**src/rtl/mac_pipe.sv**
```systemverilog
// mac_pipe: pipelined unsigned multiply-accumulate.
//   Stage 1 captures operands, stage M (PIPE_MULT=1 only) registers the
//   product, and stage A accumulates into f with a sticky overflow flag.
//   Latency from valid_in to valid_out is 2+PIPE_MULT cycles. There is no
//   backpressure, so one sample can be accepted every cycle.
// Build option: define MAC_PIPE_SATURATE_EN to clamp f at all-ones on
//   overflow. Without it, f wraps modulo 2^ACC_W.
// ACC_W must be >= 2*IN_W so that a single product always fits in f.
module mac_pipe #(
  parameter int IN_W      = 8,
  parameter int ACC_W     = 20,
  parameter int PIPE_MULT = 0
) (
  input  logic             clk,
  input  logic             reset,
  input  logic [IN_W-1:0]  a,
  input  logic [IN_W-1:0]  b,
  input  logic             valid_in,
  input  logic             clear_acc,
  output logic [ACC_W-1:0] f,
  output logic             valid_out,
  output logic             overflow
);

  localparam int PW = 2 * IN_W;

  logic [IN_W-1:0]  a_r, b_r;
  logic             clr_r, v1;
  logic [PW-1:0]    prod_c;

  // Values seen by the accumulate stage (registered or direct, per PIPE_MULT)
  logic [PW-1:0]    prod_a;
  logic             clr_a, v_a;

  logic [ACC_W:0]   sum;
  logic [ACC_W-1:0] f_nxt;
  logic             ovf_nxt;

  // Stage 1: capture operands on valid samples; the valid bit tracks every cycle
  always_ff @(posedge clk or negedge reset) begin
    if (!reset) begin
      a_r   <= '0;
      b_r   <= '0;
      clr_r <= 1'b0;
      v1    <= 1'b0;
    end else begin
      // NOTE: non-blocking assignments keep every stage reading the previous
      // cycle's values, whatever order the blocks happen to be evaluated in.
      v1 <= valid_in;
      if (valid_in) begin
        a_r   <= a;
        b_r   <= b;
        clr_r <= clear_acc;
      end
    end
  end

  assign prod_c = PW'(a_r) * PW'(b_r);

  generate
    if (PIPE_MULT != 0) begin : g_mult_reg
      logic [PW-1:0] prod_m;
      logic          clr_m, v_m;

      // Stage M: register the product to break the multiply-add path
      always_ff @(posedge clk or negedge reset) begin
        if (!reset) begin
          prod_m <= '0;
          clr_m  <= 1'b0;
          v_m    <= 1'b0;
        end else begin
          v_m <= v1;
          if (v1) begin
            prod_m <= prod_c;
            clr_m  <= clr_r;
          end
        end
      end

      assign prod_a = prod_m;
      assign clr_a  = clr_m;
      assign v_a    = v_m;
    end else begin : g_mult_comb
      assign prod_a = prod_c;
      assign clr_a  = clr_r;
      assign v_a    = v1;
    end
  endgenerate

  // Stage A next-state: clear, accumulate, or hold; overflow is detected on the carry-out
  always_comb begin
    // NOTE: default every output first so no path through the block can infer a latch.
    f_nxt   = f;
    ovf_nxt = overflow;
    sum     = (ACC_W+1)'(f) + (ACC_W+1)'(prod_a);
    if (v_a) begin
      if (clr_a) begin
        f_nxt   = ACC_W'(prod_a);
        ovf_nxt = 1'b0;
      end else if (sum[ACC_W]) begin
        ovf_nxt = 1'b1;
`ifdef MAC_PIPE_SATURATE_EN
        f_nxt   = '1;
`else
        f_nxt   = sum[ACC_W-1:0];
`endif
      end else begin
        f_nxt = sum[ACC_W-1:0];
      end
    end
  end

  // Stage A register: accumulator, sticky flag, and output strobe
  always_ff @(posedge clk or negedge reset) begin
    if (!reset) begin
      f         <= '0;
      overflow  <= 1'b0;
      valid_out <= 1'b0;
    end else begin
      f         <= f_nxt;
      overflow  <= ovf_nxt;
      valid_out <= v_a;
    end
  end

endmodule
```
**config.mk**
```make
export PLATFORM = ihp-sg13g2
export DESIGN_NAME = mac_pipe
export DESIGN_NICKNAME = d
export VERILOG_FILES = /design/src/rtl/mac_pipe.sv
export SDC_FILE = /design/constraint.sdc
export NUM_CORES = 1
export LEC_CHECK = 0
export BUFFER_PORTS_ARGS = -buffer_cell sg13g2_buf_1
export CORE_MARGIN = 17
export CORE_UTILIZATION = 55
export DETAILED_ROUTE_END_ITERATION = 8
export HOLD_SLACK_MARGIN = 0.03
export PLACE_DENSITY_LB_ADDON = 0.3
export SLEW_MARGIN = 20
export SYNTH_ARGS = -nofsm -noshare
export SYNTH_HDL_FRONTEND = slang
export SYNTH_SLANG_ARGS = --single-unit
export TNS_END_PERCENT = 30
```
**constraint.sdc**
```tcl
create_clock -name clk -period 4.2 [get_ports clk]
set_input_delay 0.84 -clock clk [delete_from_list [all_inputs] [get_ports clk]]
set_output_delay 0.84 -clock clk [all_outputs]
set_load 0.05 [all_outputs]
```
==> metrics.txt, run 1 <==
status=complete, no violations; Final Skew=~0.0032 ns; Critical Path Slowest Stage Cell=or4_1; syn nets=between 900 and 1k; pin count of the biggest net entering global routing=9; share of cells above drive strength 1=roughly 6%; wire length of the first global-routing pass=between 30000 and 40000 um; port bufs=41; non-filler cells, final=approximately 1k; clk sinks=40; core area=18900 um2; placed insts=between 900 and 1k; CTS tree=done; DRT iter0 DRCs=a little under 400; Clock Tree Buf Depth=2; Synth cell types=35; Worst-Margin Slew=~0.34 ns; Critical Path AT=around 4 ns; DR WL Metal4=roughly 1100 um; total gr overflow=0; register bit total from synthesis=40; H-tree levels=3; WP buf/inv=3; # Taps=0; static leakage=about 500 nW; quantity of hold-fixing buffers added after cts=0; final net count=about 1.0k; die height=between 150 and 200 um; Rows=36; CP endpoint kind=register; Fmax achieved=254 MHz; Max Cap Viol=0; most frequent cells in the layout=143 x buf_1, 120 x nand2_1, 96 x o21ai_1; Max Slew Vio Count=0; Worst EP required=4.26 ns; commonest non-fill, non-tap cell in the layout=buf_1; pwr/cell area=between 300 and 400 nW/um2; Top cell by count, worst path=o21ai_1; synth warn=1; Worst setup SP type=register; Global Route Usage Sum=9.03%; die footprint=about 30000 um2; Clk Latency, worst-skew pair=0.18 ns; Setup CP Type=register to register; fin crit period=about 4 ns; slowest cell delay on critical path=approximately 0.25 ns; Die Span X=~170 um; hpwl dp=15900 um; Syn Std Cell Area=10700 um2; Syn Area/Cell=11.9 um2; Final Hold Vio Count=0; pre-CTS setup slack=-0.00823 ns; vias in the first global route=5775; Initial Util=a little under three fifths; Top delay family on crit path=compound AO/OA/AOI/OAI gates; Max-Slew Margin vs Limit=~86%; cell count after synthesis=approximately 900; Worst VDD drop=around 6 mV; Clock transition at path regs=0.03 ns; initial antenna violation count=0; root buf cell=buf_8; Worst Hold Class=register to register; vias per cell=approximately 6.3; final worst-path cycle share=93.7%; 1st-pass router iterations=5; Top Ports=42; Top Layer Used=Metal4; Metal2 WL=roughly 11000 um; P&R area growth vs syn=6.45%; Final setup viols=0; sequential area share after synthesis=between 10% and 20%; # diodes=0; Final GP Congestion=between 0.4 and 0.5; Worst Path Max Fanout=7; final WL=20800 um; Vias=around 6.3k; Worst Slack Setup Final=between 0.2 and 0.3 ns; prevailing post-synth register cell=dfrbpq_1; DRT antenna net count=0; DRC=0; Metal3 WL=8340 um; total CTS buffers=9; wire per inst=between 20 and 25 um; max-fanout violation count=0
## sequential cells by signal (all words and copies together) (netlist names)
| signal | cells |
|---|---|
| valid_out | 1 |
| clr_a | 1 |
| a_r | 8 |
| overflow | 1 |
| v1 | 1 |
| b_r | 8 |
| f | 20 |
## area by class of cell
type                    count  area [um2]
fillers                  1102        7540
repair buffers            167        1260
multi-input cells         758        7810
clock buffers               9         212
inverters                  28         152
flip-flops and latches     40        1970
## where the power goes
part / switching, mW / internal [mW]
combinational: 1.51 / 1.07
clock: 0.110 / 0.157
sequential: 0.0855 / 0.669
total: 1.70 / 1.90
## Yosys cell counts (12+ instances only)
cell,number,area share (%)
and2_1,33,2.8
nand2b_1,16,1.4
buf_2,19,1.6
mux2_1,26,4.4
xor2_1,24,3.3
nand3_1,30,2.5
nor3_1,30,2.5
nor2_1,73,4.9
a21o_1,27,3.2
o21ai_1,96,8.1
a221oi_1,29,3.9
dfrbpq_1,40,18
a21oi_1,69,5.8
nor2b_1,14,1.2
xnor2_1,63,8.5
nand2_1,122,8.3
a22oi_1,17,1.7
buf_1,42,2.8
inv_1,28,1.4
or3_1,12,1.4
or2_1,28,2.4
## path summary, 6_finish.rpt
| kind | start | to | slack (ns) | cells after the start |
|---|---|---|---|---|
| setup / recovery | b_r[2] | f[19] | 0.27 | 25 |
| hold / removal | overflow | overflow | 0.29 | 2 |
| setup reg to reg | b_r[2] | f[19] | 0.27 | 25 |
| hold reg to reg | overflow | overflow | 0.29 | 2 |
| max in group asynchronous | reset | a_r[5] | 2.48 | 4 |
| min in group asynchronous | reset | f[17] | 0.89 | 1 |
## per-layer routing
layer | global-route usage [%] | vias up
Metal3 | 13.2 | 192
Metal5 | 0 | -
Metal2 | 24.2 | 2742
Metal1 | - | 3338
Metal4 | 0.0898 | 0
## what timing repair did
action,4_1_cts,5_1_grt
setup endpoints to repair,3,8
setup buffers,2,56
resized for setup,0,28
pin swaps,1,39
endpoints found under the hold margin,0,0
## tightest hold or removal path: stages (launching register included)
cell and delay, ns:
dfrbpq_1 0.17, inv_1 0.04, a22oi_1 0.05
## per-stage QoR
step / instance area [um2] / power [mW] / utilization, % / TNS [ns] / hold WS [ns]
after floorplan: 10700 / 2.76 / - / 0 / 0.191
after global placement: 10700 / 3.07 / 56.3 / 0 / 0.282
after detailed placement: 10700 / 3.10 / 56.3 / -0.00823 / 0.282
after CTS: 10900 / 3.39 / 57.5 / 0 / 0.291
after global routing: 11400 / 3.91 / 60.2 / -0.159 / 0.299
final: 11400 / 3.60 / 60.2 / 0 / 0.288
## cells by family (layout without fill, tap and decap cells)
logic type / after synthesis / in the layout / synth area share (%)
flip-flops: 40 / 40 / 18.3
AND/OR/NAND/NOR: 400 / 400 / 32.5
multiplexers: 26 / 26 / 4.40
AO/OA/AOI/OAI: 245 / 245 / 23.8
buffers and inverters: 104 / 204 / 9.25
XOR/XNOR: 87 / 87 / 11.8
(Power assumes the default switching activity.)
==> run 2, diff against run 1 <==
--- a/config.mk
+++ b/config.mk
@@ -9,6 +9,7 @@
 export CORE_MARGIN = 17
 export CORE_UTILIZATION = 55
 export DETAILED_ROUTE_END_ITERATION = 8
+export GPL_ROUTABILITY_DRIVEN = 0
 export HOLD_SLACK_MARGIN = 0.03
 export PLACE_DENSITY_LB_ADDON = 0.3
 export SLEW_MARGIN = 20
==> constraint.sdc (replaced) <==
create_clock -name clk -period 3.9 [get_ports clk]
set_input_delay 0.78 -clock clk [delete_from_list [all_inputs] [get_ports clk]]
set_output_delay 0.78 -clock clk [all_outputs]
set_load 0.05 [all_outputs]
==> run 2 against run 1 <==
Non-clock buffer count grew 59. Cell area grew 5.5%. Die area is the same. Final cell count grew 5.9%. Maximum frequency grew 1.3%. Flip-flop and latch count is the same. Sequential power grew 8.2%. Critical endpoint unchanged. Largest cell class unchanged.
==> metrics.txt, run 2 (synthesized netlist as in run 1, its figures left out) <==
Fin Hold WS=0.288 ns (-0.000359 ns); port bufs=41 (unchanged); share of cells above drive strength 1=8.11% (+2.1 points); Hold Path Cell Cnt=2 (unchanged); hpwl dp=16500 um (+3.3%); wire per inst=20.4 um (-1.5%); Biggest register=f; Min-Delay Startpoint=overflow; clock power share=7.2% (-0.3 points); most frequent cells in the layout=197 x buf_1, 112 x nand2_1, 96 x o21ai_1; status=complete, no violations; P&R area growth vs syn=12.3%; Tot Pwr=4.08 mW (+13%); Max Cap Viol=0 (unchanged); DRT antenna net count=0 (unchanged); max reg flops=20 (unchanged); CP endpoint kind=register; R2R depth=24 (-4.0%); Reg power frac=20.0% (-1.0 points); Critical Path Slowest Stage Cell=or4_1; pin count of the biggest net entering global routing=9 (unchanged); Die Span X=174 um (unchanged); DRC=0 (unchanged); 1st-pass router iterations=4 (-1); Final Hold Vio Count=0 (unchanged); initial antenna violation count=0 (unchanged); final WL=21700 um (+4.3%); vias per cell=6.24 (-0.34%); Worst Slack Setup Final=0.0154 ns (-0.250 ns); wire length of the first global-routing pass=35200 um (+4.6%); Initial Util=56.6% (unchanged); CTS tree=done; pre-CTS setup slack=-0.0517 ns (-0.0435 ns); Setup CP Type=register to register; non-filler cells, final=1061 (+5.9%); Clock transition at path regs=0.03 ns (about the same); quantity of hold-fixing buffers added after cts=0 (unchanged); Worst setup SP type=register; Vias=6619 (+5.5%); RSZ-0062 raised after global routing=yes; Rows=36 (unchanged); total gr overflow=0 (unchanged); Comb pwr share=72.8% (+1.2 points); Top Ports=42 (unchanged); Critical Path AT=3.94 ns (-0.05 ns); Max-Slew Margin vs Limit=85.4% (-1.1 points); Worst EP required=3.96 ns (-0.30 ns); biggest regs=f: 20 flops, a_r: 8 flops, b_r: 8 flops; DRT iter0 DRCs=466 (+19%); Max Slew Vio Count=0 (unchanged); fin crit period=3.88 ns (-0.0502 ns); reg2reg start=a_r[2]; die height=174 um (unchanged); die footprint=30100 um2 (unchanged); Worst-Margin Slew=0.366 ns (+0.0274 ns); Clock Tree Buf Depth=2 (unchanged); Top cell by count, worst path=a221oi_1; # Taps=0 (unchanged); Reg2Reg Setup Slack=0.02 ns (-0.25 ns); max-fanout violation count=0 (unchanged); slowest cell delay on critical path=0.25 ns (about the same); Worst VDD drop=11.7 mV (+96%); P_sw=1.91 mW (+13%); Final setup viols=0 (unchanged); root buf cell=buf_8; sw frac=46.9% (-0.40 points); placed insts=984 (+5.2%); setup TNS=0 ns (unchanged); Worst Hold Class=register to register; final worst-path cycle share=99.6% (+5.9 points); core area=18900 um2 (unchanged); pwr/cell area=339 nW/um2 (+7.6%); total CTS buffers=9 (unchanged); static leakage=484 nW (-5.9%); H-tree levels=3 (unchanged); # diodes=0 (unchanged); WP buf/inv=4 (+1); vias in the first global route=6077 (+5.2%); commonest non-fill, non-tap cell in the layout=buf_1; Top delay family on crit path=compound AO/OA/AOI/OAI gates; final net count=1083 (+5.8%); Global Route Usage Sum=9.38% (+0.36 points); Final Skew=0.00574 ns (+0.00254 ns); clk sinks=40 (unchanged); Clk Latency, worst-skew pair=0.18 ns (about the same); P_int=2.17 mW (+14%); RR Endpoint=f[19]; Worst Path Max Fanout=7 (unchanged); critical-path cell list=buf_1, a22oi_1, a221oi_1, xnor2_1, mux2_1, a21o_2, a221oi_1, buf_1, a21o_1, o21ai_1, and4_1, a221oi_1, buf_1, o21ai_1, a221oi_1, buf_2, a21oi_2, or4_1, o21ai_1, a21o_2, and2_2, a21oi_2, or4_1, nand3_1; Worst Hold Path EP=overflow; Fmax achieved=257 MHz (+1.3%)
run 2: cell count changes in the layout (fill, tap and decap cells not counted), sizes merged:
cell	delta
buf	+59
run 2: metal layers:
layer	vias to the layer above	GRT usage [%]	wire length, um
Metal2	2939	25.5	11900
Metal5	-	0	14
Metal3	207	13.5	8720
Metal4	4	0.0449	1020
Metal1	3469	-	-
run 2: how the worst max path moves through the flow:
stage | from | depth (start not counted) | end | slack, ns
floorplan | b_r[2] | 25 | f[18] | 0.33
global placement | a_r[2] | 25 | f[19] | 0.03
detailed placement | b_r[2] | 23 | f[18] | -0.05
CTS | a_r[1] | 24 | f[18] | 0.0006
global route | b_r[2] | 28 | f[17] | -0.27
finish | a_r[2] | 24 | f[19] | 0.02
run 2: tightest hold or removal path: stages (launching register included):
cell      delay [ns]
dfrbpq_1        0.17
inv_1           0.03
a22oi_1         0.05
run 2: layout make-up:
| class | instances | area (um2) |
|---|---|---|
| clock buffers | 9 | 212 |
| fillers | 1070 | 6910 |
| inverters | 28 | 152 |
| multi-input cells | 758 | 7890 |
| flip-flops and latches | 40 | 1970 |
| repair buffers | 226 | 1800 |
run 2: through the flow:
step | util, % | cell area, um2
finish | 63.5 | 12000
global route | 63.5 | 12000
CTS | 60.2 | 11400
detailed placement | 58.5 | 11100
global placement | 58.5 | 11100
floorplan | - | 10700
run 2: repair_timing:
action	CTS	global route
pin swaps	9	71
setup buffers	11	57
gates resized for setup	1	54
setup endpoints to repair	4	8
cloned	0	0
run 2: power groups by stage:
stage,registers [mW],logic [mW],clock network [mW]
after global placement,0.814,2.60,0
after detailed placement,0.815,2.64,0
after CTS,0.812,2.70,0.297
after global routing,0.832,3.29,0.314
after floorplan,0.915,2.06,0
final,0.817,2.97,0.293
==> run 3, diff against run 2 <==
--- a/config.mk
+++ b/config.mk
@@ -5,9 +5,10 @@
 export SDC_FILE = /design/constraint.sdc
 export NUM_CORES = 1
 export LEC_CHECK = 0
+export ABC_AREA = 1
 export BUFFER_PORTS_ARGS = -buffer_cell sg13g2_buf_1
 export CORE_MARGIN = 17
-export CORE_UTILIZATION = 55
+export CORE_UTILIZATION = 50
 export DETAILED_ROUTE_END_ITERATION = 8
 export GPL_ROUTABILITY_DRIVEN = 0
 export HOLD_SLACK_MARGIN = 0.03
==> run 3 against run 2 <==
Sequential power fell by 7.5%. Critical endpoint is now overflow. Maximum frequency rose by 19%. Die area fell by 10%. Critical path type unchanged. Worst setup slack improved by 0.62 ns. Sequential share of layout area rose by 6.2 points.
==> metrics.txt, run 3 <==
P&R area growth vs syn=1.68%; non-filler cells, final=768 (-28%); Worst setup SP type=register; register bit total from synthesis=40 (unchanged); Initial Util=51.0% (-5.6 points); Yosys top cell area share=23.0% (+4.7 points); # diodes=0 (unchanged); clk sinks=40 (unchanged); Top delay family on crit path=simple AND/OR/NAND/NOR gates; Clock Tree Buf Depth=2 (unchanged); Synth area leaders=dfrbpq_1 23%, nand2_1 13%, xnor2_1 10%; total CTS buffers=9 (unchanged); die footprint=27100 um2 (-10%); CP endpoint kind=register; vias in the first global route=4293 (-29%); max reg flops=20 (unchanged); Die Span X=165 um (-5.2%); Critical Path Slowest Stage Cell=dfrbpq_1; RR Endpoint=overflow; static leakage=531 nW (+9.9%); Rows=34 (-5.6%); cell count after synthesis=715 (-21%); Synth cell types=33 (-5.7%); share of cells above drive strength 1=11.2% (+3.1 points); Setup CP Type=register to register; Max Cap Viol=0 (unchanged); initial antenna violation count=0 (unchanged); final net count=790 (-27%); sequential area share after synthesis=23.0% (+4.7 points); most frequent cells in the layout=152 x nand2_1, 80 x inv_1, 69 x buf_1; die height=165 um (-5.2%); wire length of the first global-routing pass=24100 um (-31%); post-cts sizing count=0 (-1); placed insts=759 (-23%); vias per cell=5.60 (-10%); 1st-pass router iterations=4 (unchanged); Fmax achieved=307 MHz (+19%); fin crit period=3.26 ns (-0.625 ns); Critical Path Start=b_r[3]; RSZ-0062 raised after global routing=no; # Taps=0 (unchanged); pwr/cell area=341 nW/um2 (+0.58%); reg2reg start=b_r[3]; DRT iter0 DRCs=210 (-55%); root buf cell=buf_4; Worst-Margin Slew=0.261 ns (-0.106 ns); CTS tree=done; top cells by count, synth=152 x nand2_1, 80 x inv_1, 60 x xnor2_1; syn nets=735 (-20%); Tot Pwr=2.96 mW (-27%); Final setup viols=0 (unchanged); setup TNS=0 ns (unchanged); quantity of hold-fixing buffers added after cts=0 (unchanged); Final Hold Vio Count=0 (unchanged); R2R depth=37 (+54%); Synth area leader=dfrbpq_1; Vias=4298 (-35%); Max Slew Vio Count=0 (unchanged); Top cell by count, worst path=nand2_2; Top Ports=42 (unchanged); Worst EP required=4.00 ns (+0.04 ns); Clock transition at path regs=0.04 ns (about the same); slowest cell delay on critical path=0.24 ns (about the same); commonest non-fill, non-tap cell in the layout=nand2_1; DRC=0 (unchanged); worst setup path end=overflow; Max-Slew Margin vs Limit=89.6% (+4.2 points); Critical Path AT=3.36 ns (-0.58 ns); port bufs=41 (unchanged); Syn Std Cell Area=8530 um2 (-20%); pin count of the biggest net entering global routing=9 (unchanged); Final Skew=0.0124 ns (+0.00668 ns); core area=16700 um2 (-12%); Reg2Reg Setup Slack=0.64 ns (+0.62 ns); Worst Path Max Fanout=6 (-1); hpwl dp=11900 um (-27%); Global Route Usage Sum=7.36% (-2.0 points); Clk Latency, worst-skew pair=0.23 ns (+0.05 ns); final worst-path cycle share=83.6% (-16 points); Syn Area/Cell=11.9 um2 (+0.41%); prevailing post-synth register cell=dfrbpq_1; final WL=14100 um (-35%); CP Depth=37 (+54%); WP buf/inv=5 (+1); wire per inst=18.4 um (-9.9%); H-tree levels=3 (unchanged); Setup Buffers After CTS=0 (-11); synth warn=1 (unchanged); Worst VDD drop=18.0 mV (+54%); biggest regs=f: 20 flops, a_r: 8 flops, b_r: 8 flops; status=complete, no violations; Worst Hold Class=register to register; count leader, synth=nand2_1; total gr overflow=0 (unchanged); DRT antenna net count=0 (unchanged); max-fanout violation count=0 (unchanged); Hold Path Cell Cnt=2 (unchanged); Biggest register=f
## run 3: cell types whose count changed after synthesis, moves of 26 or more
cell,previous run,this run
o21ai_1,96,29
nand2_2,1,54
inv_1,28,80
buf_1,42,5
a21oi_1,69,34
nand2_1,122,152
nor3_1,30,1
a221oi_1,29,2
or2_1,28,1
nand3_1,30,56
## run 3: how the worst min path moves through the flow
stage                        start        end  slack (ns)
final                     overflow   overflow        0.30
after detailed placement  overflow   overflow        0.29
after floorplan                 v1  valid_out        0.21
after global routing      overflow   overflow        0.32
after CTS                 overflow   overflow        0.30
after global placement    overflow   overflow        0.28
## run 3: cells by family after synthesis
group	after synthesis	synth area share (%)
AND/OR/NAND/NOR	372	37.1
buffers and inverters	112	11.5
AO/OA/AOI/OAI	89	10.5
XOR/XNOR	88	15.0
flip-flops	40	23.0
multiplexers	14	3.00
## run 3: worst register-to-register path, delay by kind of cell (launching register included)
kind | cells | stage delay [ns]
xor gates and xnor gates | 1 | 0.13
buffers and inverters | 5 | 0.40
DFF | 1 | 0.24
and+or+nand+nor | 30 | 2.20
AOI/OAI and AO/OA | 1 | 0.19
## run 3: layer usage
metal	vias up	share of wire, %	wire length, um	global-route usage (%)
Metal5	-	0.021	3	0
Metal3	73	43	6010	11.5
Metal4	2	3.0	419	0
Metal1	2379	-	-	-
Metal2	1844	54	7700	18.8
## run 3: cell type report
type	count	area, um2
Sequential cell	40	1960
Clock buffer	9	131
Multi-Input combinational cell	563	5590
Inverter	87	490
Fill cell	1032	8050
Timing Repair Buffer	69	501
## run 3: power breakdown
| group | switching (mW) | total, mW | internal (mW) |
|---|---|---|---|
| sequential | 0.0613 | 0.756 | 0.694 |
| clock | 0.0979 | 0.183 | 0.0848 |
| combinational | 1.23 | 2.02 | 0.788 |
| total | 1.39 | 2.96 | 1.57 |
## run 3: through the flow
stage | worst slack [ns] | utilization, % | area, um2 | hold slack (ns)
2_1_floorplan | 1.16 | - | 8530 | 0.212
3_3_place_gp | 0.778 | 51.1 | 8540 | 0.278
3_5_place_dp | 0.670 | 51.1 | 8540 | 0.287
4_1_cts | 0.657 | 51.9 | 8670 | 0.301
5_1_grt | 0.226 | 51.9 | 8670 | 0.322
6_report | 0.640 | 51.9 | 8670 | 0.295
